$ cat src/rtl/hazard_stall_ctrl_pkg.sv
// Shared types and constants for the pipeline hazard stall/flush sequencer.
package hazard_stall_ctrl_pkg;

  typedef enum logic {
    RUN,
    HOLD
  } state_e;

  // Architectural zero register; writes to it never produce a hazard.
  localparam int unsigned REG_ZERO = 0;

  // Number of bubble cycles a detected hazard requires.
  localparam logic [1:0] NEED_NONE = 2'd0;
  localparam logic [1:0] NEED_ONE  = 2'd1;
  localparam logic [1:0] NEED_TWO  = 2'd2;

endpackage

$ cat src/rtl/sat_counter.sv
// Up-counter that sticks at all-ones instead of wrapping.
module sat_counter #(
  parameter int unsigned CNT_W = 16
) (
  input  logic             clk,
  input  logic             rst_n,
  input  logic             inc,
  output logic [CNT_W-1:0] q
);

  logic [CNT_W-1:0] cnt_d, cnt_q;

  always_comb begin
    cnt_d = cnt_q;
    if (inc && (cnt_q != '1)) begin
      cnt_d = cnt_q + CNT_W'(1);
    end
  end

  always_ff @(posedge clk or negedge rst_n) begin
    if (!rst_n) begin
      cnt_q <= '0;
    end else begin
      cnt_q <= cnt_d;
    end
  end

  assign q = cnt_q;

endmodule

$ cat src/rtl/hazard_stall_ctrl.sv
// RAW hazard detection and stall/flush sequencing for the IF/ID stage of a 5-stage pipeline.
// Only the FSM state and the two performance counters are registered.
module hazard_stall_ctrl #(
  parameter int unsigned REG_W = 5,
  parameter int unsigned CNT_W = 16
) (
  input  logic             clk,
  input  logic             rst_n,
  input  logic             forward_en,
  input  logic [REG_W-1:0] IF_ID_Regrs,
  input  logic [REG_W-1:0] IF_ID_Regrt,
  input  logic             IF_ID_Usesrt,
  input  logic [REG_W-1:0] ID_EX_Regdest,
  input  logic             ID_EX_Regwrite,
  input  logic             ID_EX_Memread,
  input  logic [REG_W-1:0] EX_MEM_Regrd,
  input  logic             EX_MEM_Regwrite,
  input  logic             branch_taken,
  output logic             pc_write,
  output logic             if_id_write,
  output logic             id_ex_bubble,
  output logic             if_id_flush,
  output logic [CNT_W-1:0] stall_cnt,
  output logic [CNT_W-1:0] flush_cnt
);

  import hazard_stall_ctrl_pkg::*;

  localparam logic [REG_W-1:0] RegZero = REG_W'(REG_ZERO);

  state_e     state_d, state_q;
  logic       match_ex, match_mem;
  logic [1:0] need;

  assign match_ex = ID_EX_Regwrite && (ID_EX_Regdest != RegZero) &&
                    ((ID_EX_Regdest == IF_ID_Regrs) ||
                     (IF_ID_Usesrt && (ID_EX_Regdest == IF_ID_Regrt)));

  assign match_mem = EX_MEM_Regwrite && (EX_MEM_Regrd != RegZero) &&
                     ((EX_MEM_Regrd == IF_ID_Regrs) ||
                      (IF_ID_Usesrt && (EX_MEM_Regrd == IF_ID_Regrt)));

  // With forwarding only a load result arrives too late; without it, WB writes before ID reads.
  always_comb begin
    need = NEED_NONE;
    if (forward_en) begin
      if (match_ex && ID_EX_Memread) begin
        need = NEED_ONE;
      end
    end else if (match_ex) begin
      need = NEED_TWO;
    end else if (match_mem) begin
      need = NEED_ONE;
    end
  end

  always_ff @(posedge clk or negedge rst_n) begin
    if (!rst_n) begin
      state_q <= RUN;
    end else begin
      state_q <= state_d;
    end
  end

  always_comb begin
    state_d = state_q;
    unique case (state_q)
      RUN:     state_d = (need == NEED_TWO) ? HOLD : RUN;
      HOLD:    state_d = RUN;
      default: state_d = RUN;
    endcase
  end

  // Stall outputs are the default; a hazard always wins over a taken branch.
  always_comb begin
    pc_write     = 1'b0;
    if_id_write  = 1'b0;
    id_ex_bubble = 1'b1;
    if_id_flush  = 1'b0;
    if (rst_n) begin
      unique case (state_q)
        RUN: begin
          if (need == NEED_NONE) begin
            pc_write     = 1'b1;
            if_id_write  = 1'b1;
            id_ex_bubble = 1'b0;
            if_id_flush  = branch_taken;
          end
        end
        HOLD:    ;
        default: ;
      endcase
    end
  end

  sat_counter #(
    .CNT_W (CNT_W)
  ) u_stall_cnt (
    .clk   (clk),
    .rst_n (rst_n),
    .inc   (id_ex_bubble && rst_n),
    .q     (stall_cnt)
  );

  sat_counter #(
    .CNT_W (CNT_W)
  ) u_flush_cnt (
    .clk   (clk),
    .rst_n (rst_n),
    .inc   (if_id_flush),
    .q     (flush_cnt)
  );

endmodule

$ cat config.mk
export PLATFORM = asap7
export DESIGN_NAME = hazard_stall_ctrl
export DESIGN_NICKNAME = d
export VERILOG_FILES = /design/src/rtl/hazard_stall_ctrl_pkg.sv /design/src/rtl/sat_counter.sv /design/src/rtl/hazard_stall_ctrl.sv
export SDC_FILE = /design/constraint.sdc
export NUM_CORES = 1
export LEC_CHECK = 0
export BUFFER_PORTS_ARGS = -buffer_cell BUFx2_ASAP7_75t_R
export CAP_MARGIN = 40
export CORE_MARGIN = 1
export CORE_UTILIZATION = 40
export CORNER = BC
export CTS_BUF_LIST = BUFx4_ASAP7_75t_R BUFx8_ASAP7_75t_R
export CTS_CLUSTER_DIAMETER = 15
export DETAILED_ROUTE_END_ITERATION = 10
export PLACE_DENSITY = 0.65
export SLEW_MARGIN = 20
export SYNTH_ARGS = -nofsm -noshare
export SYNTH_HDL_FRONTEND = slang
export SYNTH_SLANG_ARGS = --single-unit
$ cat constraint.sdc
# times in ps, capacitances in fF
create_clock -name clk -period 404 [get_ports clk]
set_input_delay 80.8 -clock clk [delete_from_list [all_inputs] [get_ports clk]]
set_output_delay 80.8 -clock clk [all_outputs]
set_load 5 [all_outputs]
Word-level counts from Yosys, hierarchy flattened
Cells that the tools add are included.
{"block": "op_classes", "bitwise_logic": 1, "n_reduce_logical": 15, "eq_ne": 7, "n_mux": 15, "addsub": 2}
{"cell": "$add A16 B1 Y16 const B", "count": 2}
{"cell": "$ne A16 B16 Y1 const B", "count": 2}
{"cell": "$eq A5 B5 Y1", "count": 4}
{"cell": "$mux W1", "count": 12}
{"cell": "$logic_and A1 B1 Y1", "count": 10}
{"cell": "$reduce_bool A5 Y1", "count": 2}
{"cell": "$mux W2", "count": 2}
{"cell": "$eq A2 B2 Y1 const B", "count": 1}
{"cell": "$logic_not A2 Y1", "count": 1}
{"cell": "$logic_or A1 B1 Y1", "count": 2}
{"cell": "$pmux W1 S2", "count": 1}
{"cell": "$not A1 Y1", "count": 1}
{"block": "totals", "out_inout_bits": 36, "regBits": 33, "in_bits": 28, "elab_cells": 43}

Depth between registers and ports, before layout
Gate-level depths: netlist (run 1).
{"block": "depth", "word_depth": 13, "depth_mapped": 7, "depth_no_buf": 7}

Hierarchy
Synthesis (run 1) repeated with hierarchy kept, for this count alone.
{"block": "hier_totals", "hier_cells": 206, "area_unflattened_um2": 30.414}
{"module": "sat_counter", "instances": 2, "cells_each": 80, "seq_area_each_um2": 6.065, "area_per_inst_um2": 12.174}
{"module": "hazard_stall_ctrl", "instances": 1, "cells_each": 46, "seq_area_each_um2": 0.379, "area_per_inst_um2": 6.065}

Least setup slack after synthesis (run 1)
No wires, ideal clock.
{"block": "synth_timing", "kind": "input port to output port", "start": "input ID_EX_Regdest[2]", "end": "output pc_write", "n_path_buf": 1, "arrival_ps": 287.8, "path_slack_ps": 35.4, "required_ps": 323.2, "path_stages": 7, "path_cell_list": "XNOR2x2 -> AND5x1 -> AO21x1 -> AOI221x1 -> NAND2x1 -> INVx1 -> BUFx2"}
{"block": "synth_between", "elab_chain_cells": 11, "word_cells_on_any_way": 15, "classes_between": "eq/ne: 2; mux: 6; reduce/logical: 7"}
{"item": "start, declared", "line_no": "hazard_stall_ctrl.sv:13", "text": "input logic [REG_W-1:0] ID_EX_Regdest,"}
{"item": "$eq A5 B5 Y1", "line_no": "hazard_stall_ctrl.sv:37", "text": "(IF_ID_Usesrt && (ID_EX_Regdest == IF_ID_Regrt)));"}
{"item": "$logic_and A1 B1 Y1", "line_no": "hazard_stall_ctrl.sv:37"}
{"item": "$logic_or A1 B1 Y1", "line_no": "hazard_stall_ctrl.sv:36", "text": "((ID_EX_Regdest == IF_ID_Regrs) ||"}
{"item": "$logic_and A1 B1 Y1 *", "line_no": "hazard_stall_ctrl.sv:35", "text": "assign match_ex = ID_EX_Regwrite && (ID_EX_Regdest != RegZero) &&"}
{"item": "$logic_and A1 B1 Y1", "line_no": "hazard_stall_ctrl.sv:47", "text": "if (match_ex && ID_EX_Memread) begin"}
{"item": "$mux W1", "line_no": "hazard_stall_ctrl.sv:47"}
{"item": "$mux W2 *", "line_no": "hazard_stall_ctrl.sv:46", "text": "if (forward_en) begin"}
{"item": "$logic_not A2 Y1 *", "line_no": "hazard_stall_ctrl.sv:83", "text": "if (need == NEED_NONE) begin"}
{"item": "$mux W1 * (3 in series)"}
{"item": "end, declared", "line_no": "hazard_stall_ctrl.sv:19", "text": "output logic pc_write,"}
Every way passes the cells marked *; elsewhere a longest branch is shown, timed or not.

Worst setup path in the final report (run 1)
{"block": "layout_timing", "start": "input ID_EX_Regdest[2]", "end": "output if_id_flush"}
{"block": "layout_between", "elab_chain_cells": 11, "word_cells_on_any_way": 15, "classes_between": "eq/ne: 2; mux: 6; reduce/logical: 7"}
{"item": "$eq A5 B5 Y1", "line_no": "hazard_stall_ctrl.sv:37"}
{"item": "$logic_and A1 B1 Y1", "line_no": "hazard_stall_ctrl.sv:37"}
{"item": "$logic_or A1 B1 Y1", "line_no": "hazard_stall_ctrl.sv:36"}
{"item": "$logic_and A1 B1 Y1 *", "line_no": "hazard_stall_ctrl.sv:35"}
{"item": "$logic_and A1 B1 Y1", "line_no": "hazard_stall_ctrl.sv:47"}
{"item": "$mux W1", "line_no": "hazard_stall_ctrl.sv:47"}
{"item": "$mux W2 *", "line_no": "hazard_stall_ctrl.sv:46"}
{"item": "$logic_not A2 Y1 *", "line_no": "hazard_stall_ctrl.sv:83"}
{"item": "$mux W1 *", "line_no": "hazard_stall_ctrl.sv:83"}
{"item": "$mux W1 *", "line_no": "hazard_stall_ctrl.sv:81", "text": "unique case (state_q)"}
{"item": "$mux W1 *", "line_no": "hazard_stall_ctrl.sv:80", "text": "if (rst_n) begin"}
{"item": "end, declared", "line_no": "hazard_stall_ctrl.sv:22", "text": "output logic if_id_flush,"}
Marked as above.

==> key figures, run 1 <==
Run status
  – Status: finished clean

Finish
  – Non-filler cells in the finished layout: 360
  – Util after Layout: 0.5300
  – Final std cell area, no fill: 37.85 sq um
  – Post-layout net count: approximately 330
  – Number of antenna diodes: 0
  – Post-synthesis to final-layout area growth: 29.15%
  – Fraction of layout cells with a size suffix above 1: 0.4362

Clock network
  – Buffer cell driving the clock tree root: BUFx4
  – Clock sink count: 33
  – H-tree depth reported by CTS: 2
  – Reg clk slew, reported paths: 15 ps
  – Post-CTS Resized: 0
  – Post-CTS Repair Setup Buffers: 0
  – Cts hold-fix bufs: 0
  – Cts bufs inserted: 5
  – Buffer levels on the longest clock path: 2
  – CTS tree: done
  – Clock latency of the later-clocked register in the worst-skew pair: 40 ps

Floorplanning
  – DIE AREA: 111.5 sq um
  – Width of the die: 10.56 um
  – Site row count: 31
  – Die height: 10.56 um
  – Initial core utilization: 0.4104
  – Number of top-level design ports: 64
  – Placeable core region: 71.41 sq um

Route
  – Remaining routing DRC violations: 0
  – Router iterations before antenna repair: 2
  – Routed via count divided by cell count: 5.564
  – Wire length reported by the detailed router: 525 um
  – Final antenna-violating net count: 0
  – Number of DRC violations after detailed-routing iteration 0: 25
  – Number of vias in the routed layout: between 2,000 and 2,500
  – Routed length per instance: 1.458 um

Critical path
  – Crit path kind: in -> out
  – Slowest Stage Delay on Critical Path: just under 30 ps
  – Peak fanout along the critical path: 8
  – Critical-path cell list: BUFx2 -> XNOR2x2 -> AND5x1 -> AO21x1 -> AOI221x1 -> BUFx3 -> AND3x1 -> BUFx2
  – Cell type of the slowest stage on the worst timing path: AND5x1
  – Buf/Inv on CP: 3
  – Top cell family by delay on the critical path: buffers and inverters
  – Startpoint type of the worst setup path: input port
  – Cell seen most often among critical-path stages: BUFx2
  – CP Data Required Time: ~320 ps
  – Endpoint type of the worst setup path: primary output
  – Arrival time at the worst endpoint: roughly 240 ps

STA
  – Minimum hold slack: 42.02 ps
  – Relative max-transition margin: 0.7886
  – Slew Limit Fails: 0
  – Slew @ Worst Pin: 67.64 ps
  – Count of final hold-check violations: 0
  – Clock period minus worst slack: around 330 ps
  – Final TNS setup: 0 ps
  – Tcrit/Tclk final: 0.8046
  – Count of final setup violators: 0
  – Worst clock skew on the final layout: 2.298 ps
  – Unrepaired setup endpoints after global routing: no
  – Top achievable clock speed: a little over 3 GHz

Synth
  – Proportion of netlist area held by the largest area contributor: 0.4269
  – Post-synthesis area per instance: 0.1488 sq um
  – Leading post-synthesis cells by cell area: DFFASRHQNx1, XNOR2x2, INVx1
  – Number of synthesized register bits: 33
  – Area of the mapped netlist: 29.31 sq um
  – Post-synthesis cell count: 197
  – Sequential-to-total area share from yosys stat: 0.4269
  – Number of distinct standard cells referenced by the synthesized netlist: 23
  – Cell type with the highest aggregate area in the netlist: DFFASRHQNx1
  – Yosys Warn Count: 1

Pwr
  – Static leakage: ~22 nW
  – IR drop worst, VDD: 3.008 mV
  – P per Cell Area: 12,170 nW/um^2

Global routing
  – Largest net degree at the start of global routing: 22
  – GRT Overall Usage: 0.06158
  – Overflow left after global routing: 0
  – Via count of the first global-routing pass: around 2,000
  – Global-route wire length before repair: 886 um

Placement
  – Half-perimeter wire length after detailed placement: 443.6 um
  – Instance area at placement: 37.06 sq um
  – # port buffers: 63
  – Routability Congestion: 0.5261
  – Number of placed instances, taps included: 353

Worst hold path
  – Hold WC Path Type: reg -> reg

Run
  – Number of maximum-capacitance violations: 0
[worst paths after layout]
check / start / end / slack [ps] / depth (start not counted)
max: ID_EX_Regdest[2] / if_id_flush / 79 / 8
min: u_flush_cnt.q[15]$_DFFE_PN0P_ / u_flush_cnt.q[15]$_DFFE_PN0P_ / 42 / 1
max reg2reg: u_flush_cnt.q[4]$_DFFE_PN0P_ / u_flush_cnt.q[10]$_DFFE_PN0P_ / 130 / 7
min reg2reg: u_flush_cnt.q[15]$_DFFE_PN0P_ / u_flush_cnt.q[15]$_DFFE_PN0P_ / 42 / 1
max in group asynchronous: rst_n / u_flush_cnt.q[2]$_DFFE_PN0P_ / 300 / 2
min in group asynchronous: rst_n / u_flush_cnt.q[12]$_DFFE_PN0P_ / 45 / 1
[layer usage]
layer / global-route usage / routed length, um / up-vias
M1: - / - / 801
M2: 0.1229 / 195 / 1069
M3: 0.1200 / 245 / 107
M4: 0.03797 / 61 / 26
M5: 0.02166 / 22 / 0
M6: 0 / 0 / 0
M7: 0 / 0 / -
[synthesized netlist by cell type]
library cell	count
XNOR2x1	2
NOR3x2	1
AND3x1	5
OR3x1	12
AOI221x1	1
OA21x2	9
OR4x1	9
TIEHIx1	1
AOI21x1	1
INVx1	38
AND4x1	5
NAND3x2	1
AND2x2	6
XNOR2x2	37
AND5x1	3
OR2x2	4
OR5x1	4
NAND2x1	3
NOR2x1	9
DFFASRHQNx1	33
OAI21x1	8
AO21x1	2
BUFx2	3
[state kept, by name, summed over array words and instances, names as in the netlist]
register       cells
state_q            1
u_stall_cnt.q     16
u_flush_cnt.q     16
[where the power goes]
part	internal, W	leakage (nW)	switching, W
registers	0.000148	3.95	0.0000323
logic	0.0000899	17.3	0.000104
clock network	0.0000465	0.609	0.0000394
[cell usage in the layout (no fill, tap or decap), drive strengths merged, types with 4 or more instances in the layout]
cell type  Yosys  layout
OR2            4       4
OA21           9       9
BUF            3      72
OAI21          8       8
OR4            9       9
OR3           12      12
TIEHI          1      33
OR5            4       4
INV           38      38
AND3           5       5
AND4           5       5
NOR2           9       9
XNOR2         39      39
AND2           6       6
DFFASRHQN     33      33
[cell type report]
type	count	area, sq um
inverter	38	1.662
sequential	33	12.51
timing repair buffer	65	4.768
tap	62	1.808
clock buffer	7	0.7873
fill	411	33.56
tie	33	1.443
multi-input combinational	122	14.87
[metrics by stage]
| step | worst slack, ps | total power (W) |
|---|---|---|
| 4_1_cts | 79.00 | 0.0004641 |
| 6_report | 78.96 | 0.0004607 |
| 5_1_grt | 71.98 | 0.0004765 |
| 3_5_place_dp | 78.78 | 0.0003791 |
| 3_3_place_gp | 80.95 | 0.0003775 |
| 2_1_floorplan | 35.35 | 0.0003245 |
[cells by family (layout without fill, tap and decap cells)]
family	after synthesis	in the layout	share of synthesized area
and+or+nand+nor	62	62	0.2129
buffers and inverters	41	110	0.06418
xor gates and xnor gates	39	39	0.2144
DFF	33	33	0.4269
AOI/OAI and AO/OA	21	21	0.08010
other	1	33	0.001493
(Power assumes the default switching activity.)
==> run 2: changes to the inputs <==
ABC_AREA = 1   (was unset)
PLACE_DENSITY = 0.63   (was 0.65)
clock period = 320 ps   (was 404 ps; I/O delays follow)
==> run 2 against run 1 <==
Against the previous run: first-iteration DRC count decreased by 8.0%; clock-buffer cell count stayed put; critical path type unchanged; hold slack got worse by 0.81 ps; synthesized cell count is 43% higher; sequential share of layout area fell by 7.2 points; combinational power is 120% higher; setup slack lost 39 ps; clock skew fell by 0.12 ps; via count rose by 28%; non-clock buffer count grew 2.
==> key figures, run 2 <==
Synth
  – Combinational family with the most area after synthesis: simple AND/OR/NAND/NOR gates
  – Post-synthesis area per instance: 0.1425 sq um (-4.2%)
  – XOR/XNOR Fraction of Synth Area: 0.1556 (-0.05882)
  – Cell type with the highest aggregate area in the netlist: DFFASRHQNx1
  – Area of the mapped netlist: 40.20 sq um (+37%)
  – Post-synthesis compound-gate area fraction: 0.1788 (+0.09872)
  – Leading post-synthesis cells by cell area: DFFASRHQNx1, XOR2x2, OAI21x1
  – Share of synthesized cell area in full adder, half adder and majority cells: 0 (unchanged)
  – Number of distinct standard cells referenced by the synthesized netlist: 30 (+30%)
  – Yosys Warn Count: 1 (unchanged)
  – Number of synthesized register bits: 33 (unchanged)
  – Post-synthesis cell count: 282 (+43%)
  – Proportion of netlist area held by the largest area contributor: 0.3112 (-0.1157)
  – Leading post-synthesis cells by instance count: INVx1, OAI21x1, XOR2x2, DFFASRHQNx1, NOR2x1
  – Most common cell in the synthesized netlist: INVx1
  – Simple-Gate Fraction of Synth Area: 0.2695 (+0.05656)
  – Share of flip-flops with an asynchronous set or reset: 1.000 (unchanged)
  – Sequential-to-total area share from yosys stat: 0.3112 (-0.1157)
  – Commonest register cell after synthesis: DFFASRHQNx1

Placement
  – Half-perimeter wire length after detailed placement: 575 um (+30%)
  – # port buffers: 63 (unchanged)
  – Routability Congestion: 0.5273 (+0.23%)

Pwr
  – Static leakage: 26.20 nW (+20%)
  – Fraction of power spent switching nets: 0.4497 (+0.06767)
  – IR drop worst, VDD: 6.092 mV (+100%)
  – Switching power: 0.0003578 W (+100%)
  – Seq pwr share: 0.332 (-0.060)
  – Internal power summed over all cells: 0.0004378 W (+54%)
  – Proportion of power drawn by the clock network: 0.138 (-0.049)
  – Combinational cell fraction of total power: 0.530 (+0.108)
  – P per Cell Area: 16,420 nW/um^2 (+35%)

Route
  – Wire length reported by the detailed router: 693 um (+32%)
  – Final antenna-violating net count: 0 (unchanged)
  – Number of DRC violations after detailed-routing iteration 0: 23 (-8.0%)
  – Number of vias in the routed layout: 2,567 (+28%)
  – M2 wire length: 257 um (+32%)
  – Routed via count divided by cell count: 5.679 (+2.1%)
  – Routed length per instance: 1.533 um (+5.1%)
  – Remaining routing DRC violations: 0 (unchanged)
  – M4 Routed Length: 58 um (-4.9%)
  – M3 wire length: 347 um (+42%)
  – Router iterations before antenna repair: 3 (+1)

Clock network
  – Buffer levels on the longest clock path: 2 (unchanged)
  – H-tree depth reported by CTS: 2 (unchanged)
  – Post-CTS Resized: 0 (unchanged)
  – Cts bufs inserted: 5 (unchanged)
  – Clock sink count: 33 (unchanged)
  – CTS tree: done
  – Buffer cell driving the clock tree root: BUFx4
  – Post-CTS Repair Setup Buffers: 0 (unchanged)
  – Clock latency of the later-clocked register in the worst-skew pair: 40 ps (about the same)
  – Reg clk slew, reported paths: 14 ps (about the same)
  – Cts hold-fix bufs: 0 (unchanged)

Critical path
  – Cell type of the slowest stage on the worst timing path: BUFx2
  – Startpoint type of the worst setup path: input port
  – Arrival time at the worst endpoint: 216 ps (-28 ps)
  – CP Data Required Time: 256 ps (-67 ps)
  – Slack of the worst reg-to-reg path: 60 ps (-69 ps)
  – Critical-path cell list: BUFx2 -> INVx1 -> NAND2x1 -> NAND2x1 -> NOR2x1 -> NAND3x1 -> AOI21x1 -> NAND2x2 -> NAND2x2 -> NOR2x2 -> BUFx2
  – Crit path kind: in -> out
  – Peak fanout along the critical path: 4 (-4)
  – Endpoint type of the worst setup path: primary output
  – Endpoint of the worst register-to-register path: u_stall_cnt.q[14]$_DFFE_PN0P_
  – Cell count of the worst reg-to-reg path: 9 (+2)
  – Buf/Inv on CP: 3 (unchanged)
  – Top cell family by delay on the critical path: simple AND/OR/NAND/NOR gates
  – Worst R2R Start: u_stall_cnt.q[1]$_DFFE_PN0P_
  – Slowest Stage Delay on Critical Path: 22 ps (-7 ps)

Floorplanning
  – Width of the die: 12.02 um (+14%)
  – Initial core utilization: 0.4140 (+0.003589)
  – DIE AREA: 144.6 sq um (+30%)
  – Site row count: 36 (+16%)
  – Placeable core region: 97.10 sq um (+36%)
  – Number of top-level design ports: 64 (unchanged)
  – Die height: 12.02 um (+14%)

STA
  – Unrepaired setup endpoints after global routing: no
  – Minimum hold slack: 41.21 ps (-0.8102 ps)
  – Count of final hold-check violations: 0 (unchanged)
  – Relative max-transition margin: 0.7622 (-0.02637)
  – Worst clock skew on the final layout: 2.174 ps (-0.1234 ps)
  – Top achievable clock speed: ~3.6 GHz
  – Tcrit/Tclk final: 0.8751
  – Clock period minus worst slack: roughly 280 ps
  – Slew Limit Fails: 0 (unchanged)
  – Final TNS setup: 0 ps (unchanged)
  – Slew @ Worst Pin: 76.08 ps (+8.438 ps)
  – Count of final setup violators: 0 (unchanged)

Finish
  – Post-layout net count: 408 (+25%)
  – Fraction of layout cells with a size suffix above 1: 0.3632 (-0.07308)
  – Most common library cell in the layout ignoring fill and taps: BUFx2
  – Most frequent cells in the layout: BUFx2, INVx1, OAI21x1
  – Number of antenna diodes: 0 (unchanged)
  – Area of combinational cells with multiple inputs: 24.28 sq um (+63%)
  – Post-synthesis to final-layout area growth: 20.57%
  – Sequential cell area: 12.51 sq um (unchanged)
  – Fillers: 556 (+35%)

Global routing
  – Overflow left after global routing: 0 (unchanged)
  – Via count of the first global-routing pass: 2,636 (+31%)
  – Global-route wire length before repair: 1.170 mm (+32%)
  – GRT Overall Usage: 0.06106 (-0.0005194)
  – Largest net degree at the start of global routing: 34 (+55%)

Worst hold path
  – Worst Hold Path Cells: 3 (+2)
  – Hold WC Path Type: in -> reg
  – Hold Path End: state_q$_DFF_PN0_
  – Startpoint of the tightest hold check path: forward_en

Run
  – Number of maximum-capacitance violations: 0 (unchanged)

Run status
  – Status: finished clean
## run 2: cell count changes after synthesis, moves of 5 or more
| cell | before | now |
|---|---|---|
| OAI21x1 | 8 | 44 |
| XOR2x2 | 0 | 36 |
| XNOR2x2 | 37 | 3 |
| NAND3x1 | 0 | 20 |
| NOR2x1 | 9 | 26 |
| NAND2x1 | 3 | 16 |
| OR3x1 | 12 | 0 |
| INVx1 | 38 | 46 |
| OA21x2 | 9 | 1 |
| NAND2x2 | 0 | 7 |
| OR4x1 | 9 | 2 |
| OAI22x1 | 0 | 6 |
| AND4x1 | 5 | 0 |
## run 2: per-stage QoR
stage / total power [W] / cells / utilization / setup slack [ps] / instance area [sq um]
5_1_grt: 0.0008234 / 452 / 0.4991 / 31.84 / 48.46
3_5_place_dp: 0.0006942 / 445 / 0.4910 / 39.78 / 47.68
6_report: 0.0007956 / 452 / 0.4991 / 39.97 / 48.46
3_3_place_gp: 0.0006898 / 445 / 0.4910 / 42.24 / 47.68
4_1_cts: 0.0008029 / 452 / 0.4991 / 39.75 / 48.46
2_1_floorplan: 0.0006034 / 314 / - / 42.58 / 41.60
## run 2: worst register-to-register path: stages, from the launching register on
cell and delay, ps:
DFFASRHQNx1 58, NOR2x2 17, AND2x2 23, AND4x2 35
NAND3x1 13, NOR2x1 16, NAND2x2 22, NAND2x2 23
INVx3 19, OAI21x1 19
## run 2: kinds of logic after synthesis
logic type / Yosys count
xor gates and xnor gates: 39
DFF: 33
AOI/OAI and AO/OA: 61
and+or+nand+nor: 89
other: 1
buffers and inverters: 59
## run 2: worst max path at each step
stage / start / to / slack [ps] / depth (start not counted)
finish: IF_ID_Regrt[0] / if_id_flush / 40 / 11
global route: IF_ID_Regrt[0] / if_id_flush / 32 / 11
CTS: IF_ID_Regrt[0] / if_id_flush / 40 / 11
detailed placement: IF_ID_Regrt[0] / if_id_flush / 40 / 11
global placement: IF_ID_Regrt[0] / if_id_flush / 42 / 11
floorplan: IF_ID_Regrt[0] / pc_write / 43 / 10
## run 2: power by group through the flow
stage          sequential, W  clock [W]  combinational [W]
2_1_floorplan       0.000262          0           0.000341
3_3_place_gp        0.000267          0           0.000423
3_5_place_dp        0.000268          0           0.000426
4_1_cts             0.000265   0.000112           0.000427
5_1_grt             0.000268   0.000115           0.000440
6_report            0.000264   0.000110           0.000422
## run 2: routing by layer
metal	part of all wire	vias up	GRT usage
M1	-	1047	-
M2	0.37	1380	0.1285
M3	0.50	108	0.1253
M4	0.084	32	0.02308
M5	0.043	0	0.02104
M6	0	0	0
M7	0	-	0
## run 2: layout make-up
cell class                 instances  area share
multi-input combinational        189      0.5009
tie                               33     0.02978
inverter                          51     0.04964
tap                               72     0.04332
clock buffer                       7     0.01625
timing repair buffer              67      0.1020
sequential                        33      0.2581
==> run 3: changes to the inputs <==
GPL_TIMING_DRIVEN = 0   (was unset)
==> run 3 against run 2 <==
Against the previous run: hold slack worse by 4.7 ps; combinational power hardly changed; highest routed layer unchanged; clock-buffer cell count is 2 lower; sequential share of layout area fell by 0.21 points; sequential power is essentially flat; core utilization is 0.41 points higher; die area did not move; first-iteration DRC count rose by 13%.
==> key figures, run 3 (synthesis results as in run 2) <==
Placement
  – Post-place setup slack: 31.45 ps (-8.330 ps)
  – Half-perimeter wire length after detailed placement: 556.8 um (-3.2%)
  – # port buffers: 63 (unchanged)
  – Instance area at placement: 48.29 sq um (+1.3%)
  – Routability Congestion: 0.5129 (-2.7%)
  – Number of placed instances, taps included: 449 (+0.90%)

Pwr
  – Fraction of power spent switching nets: 0.4610 (+0.01130)
  – P per Cell Area: 15,930 nW/um^2 (-3.0%)
  – Static leakage: 26.84 nW (+2.5%)
  – Proportion of power drawn by the clock network: 0.116 (-0.022)
  – Seq pwr share: 0.340 (+0.008)
  – Switching power: 0.0003588 W (+0.27%)
  – Internal power summed over all cells: 0.0004194 W (-4.2%)
  – Combinational cell fraction of total power: 0.544 (+0.014)
  – IR drop worst, VDD: 5.435 mV (-11%)

STA
  – Count of final hold-check violations: 0 (unchanged)
  – Setup WS post-layout: 28.59 ps (-11.38 ps)
  – Slew @ Worst Pin: 131.4 ps (+55.32 ps)
  – Clock period minus worst slack: 291.4 ps (+11.38 ps)
  – Slew Limit Fails: 0 (unchanged)
  – Top achievable clock speed: 3.432 GHz (-3.9%)
  – Unrepaired setup endpoints after global routing: no
  – Worst clock skew on the final layout: 2.954 ps (+0.7798 ps)
  – Tcrit/Tclk final: 0.9106 (+0.03557)
  – Relative max-transition margin: 0.5894 (-0.1729)
  – Final TNS setup: 0 ps (unchanged)
  – Count of final setup violators: 0 (unchanged)

Global routing
  – Global routing's busiest layer: M2
  – Overflow left after global routing: 0 (unchanged)
  – Largest net degree at the start of global routing: 36 (+5.9%)
  – M3 Track Usage GR: 0.1174 (-0.007910)
  – M2 Use GR: 0.1364 (+0.007945)
  – M4 demand-to-capacity share in global routing: 0.02281 (-0.0002715)
  – GRT Overall Usage: 0.06089 (-0.0001666)
  – Via count of the first global-routing pass: 2,602 (-1.3%)
  – Global-route wire length before repair: 1.167 mm (-0.26%)

Floorplanning
  – Number of top-level design ports: 64 (unchanged)
  – DIE AREA: 144.6 sq um (unchanged)
  – Site row count: 36 (unchanged)
  – Width of the die: 12.02 um (unchanged)
  – Die height: 12.02 um (unchanged)
  – Placeable core region: 97.10 sq um (unchanged)
  – Initial core utilization: 0.4140 (unchanged)

Clock network
  – Reg clk slew, reported paths: 15 ps (about the same)
  – CTS tree: done
  – Cts hold-fix bufs: 0 (unchanged)
  – H-tree depth reported by CTS: 2 (unchanged)
  – Buffer levels on the longest clock path: 2 (unchanged)
  – Post-CTS Repair Setup Buffers: 0 (unchanged)
  – Clock sink count: 33 (unchanged)
  – Cts bufs inserted: 5 (unchanged)
  – Post-CTS Resized: 0 (unchanged)
  – Buffer cell driving the clock tree root: BUFx4
  – Clock latency of the later-clocked register in the worst-skew pair: 41 ps (about the same)

Critical path
  – Arrival time at the worst endpoint: 227 ps (+11 ps)
  – Slack of the worst reg-to-reg path: 63 ps (+3 ps)
  – Endpoint of the worst register-to-register path: u_stall_cnt.q[9]$_DFFE_PN0P_
  – Cell count of the worst reg-to-reg path: 10 (+1)
  – Endpoint type of the worst setup path: primary output
  – CP Data Required Time: 256 ps (about the same)
  – Cell seen most often among critical-path stages: BUFx2
  – Peak fanout along the critical path: 35 (+31)
  – Cell type of the slowest stage on the worst timing path: BUFx2
  – Worst R2R Start: u_stall_cnt.q[1]$_DFFE_PN0P_
  – Critical-path cell list: BUFx2 -> NAND2x1 -> AOI21x1 -> NAND2x2 -> INVx1 -> BUFx2 -> BUFx2
  – Slowest Stage Delay on Critical Path: 41 ps (+19 ps)
  – Crit path kind: in -> out
  – Startpoint type of the worst setup path: input port

Finish
  – Post-layout net count: 412 (+0.98%)
  – Number of antenna diodes: 0 (unchanged)
  – Fillers: 591 (+6.3%)
  – Most common library cell in the layout ignoring fill and taps: BUFx2
  – Most frequent cells in the layout: BUFx2, INVx1, OAI21x1
  – Final std cell area, no fill: 48.86 sq um (+0.81%)
  – Post-synthesis to final-layout area growth: 21.55%
  – Fraction of layout cells with a size suffix above 1: 0.3681 (+0.004988)
  – Non-filler cells in the finished layout: 455 (+0.66%)

Route
  – Number of vias in the routed layout: 2,594 (+1.1%)
  – Remaining routing DRC violations: 0 (unchanged)
  – Routed via count divided by cell count: 5.701 (+0.39%)
  – Wire length reported by the detailed router: 690 um (-0.43%)
  – Final antenna-violating net count: 0 (unchanged)
  – Number of DRC violations after detailed-routing iteration 0: 26 (+13%)
  – Router iterations before antenna repair: 2 (-1)
  – Routed length per instance: 1.516 um (-1.1%)

Worst hold path
  – Hold WC Path Type: in -> async

Run status
  – Status: finished clean

Run
  – Number of maximum-capacitance violations: 0 (unchanged)
==> run 3: cell count changes in the layout (fill, tap and decap cells not counted) <==
cell     before  now
BUFx6f        0    2
BUFx8         1    0
BUFx2        63   65
BUFx3         4    3
BUFx12f       0    1
INVx2         2    3
BUFx4         6    5
==> run 3: critical path: cells and delay by family <==
kind / cells / cell delay (ps)
AND/OR/NAND/NOR: 2 / 42
buffers and inverters: 4 / 84
AO/OA/AOI/OAI: 1 / 17
==> run 3: metal layers <==
layer	wire length [um]	share of wire
M6	0	0
M2	280	0.41
M4	54	0.078
M5	29	0.042
M3	325	0.47
M7	0	0
==> run 3: layout make-up <==
cell class	count	area, sq um	share of cell area
buffer	8	0.9623	0.01970
tap	72	2.100	0.04297
multi-input combinational	189	24.28	0.4969
sequential	33	12.51	0.2560
clock inverter	1	0.05832	0.001194
tie	33	1.443	0.02954
inverter	51	2.406	0.04924
clock buffer	5	0.5103	0.01044
timing repair buffer	63	4.593	0.09400
==> run 3: how the worst max path moves through the flow <==
stage               slack (ps)           start  endpoint
floorplan                   43  IF_ID_Regrt[0]  pc_write
global placement            33  IF_ID_Regrt[0]  pc_write
detailed placement          31  IF_ID_Regrt[0]  pc_write
CTS                         31  IF_ID_Regrt[0]  pc_write
global route                24  IF_ID_Regrt[0]  pc_write
finish                      29           rst_n  pc_write
==> run 3: through the flow <==
stage	total power, W	utilization	hold WS, ps
floorplan	0.0006034	-	39.63
global placement	0.0006915	0.4973	41.41
detailed placement	0.0006963	0.4973	41.80
CTS	0.0007866	0.5032	39.44
global route	0.0008070	0.5032	38.85
finish	0.0007782	0.5032	36.56
==> run 3: power groups by stage <==
stage	Sequential [W]	Clock, W	Combinational, W
finish	0.000264	0.0000901	0.000424
global route	0.000269	0.0000966	0.000441
CTS	0.000265	0.0000931	0.000428
detailed placement	0.000269	0	0.000427
global placement	0.000267	0	0.000425
floorplan	0.000262	0	0.000341
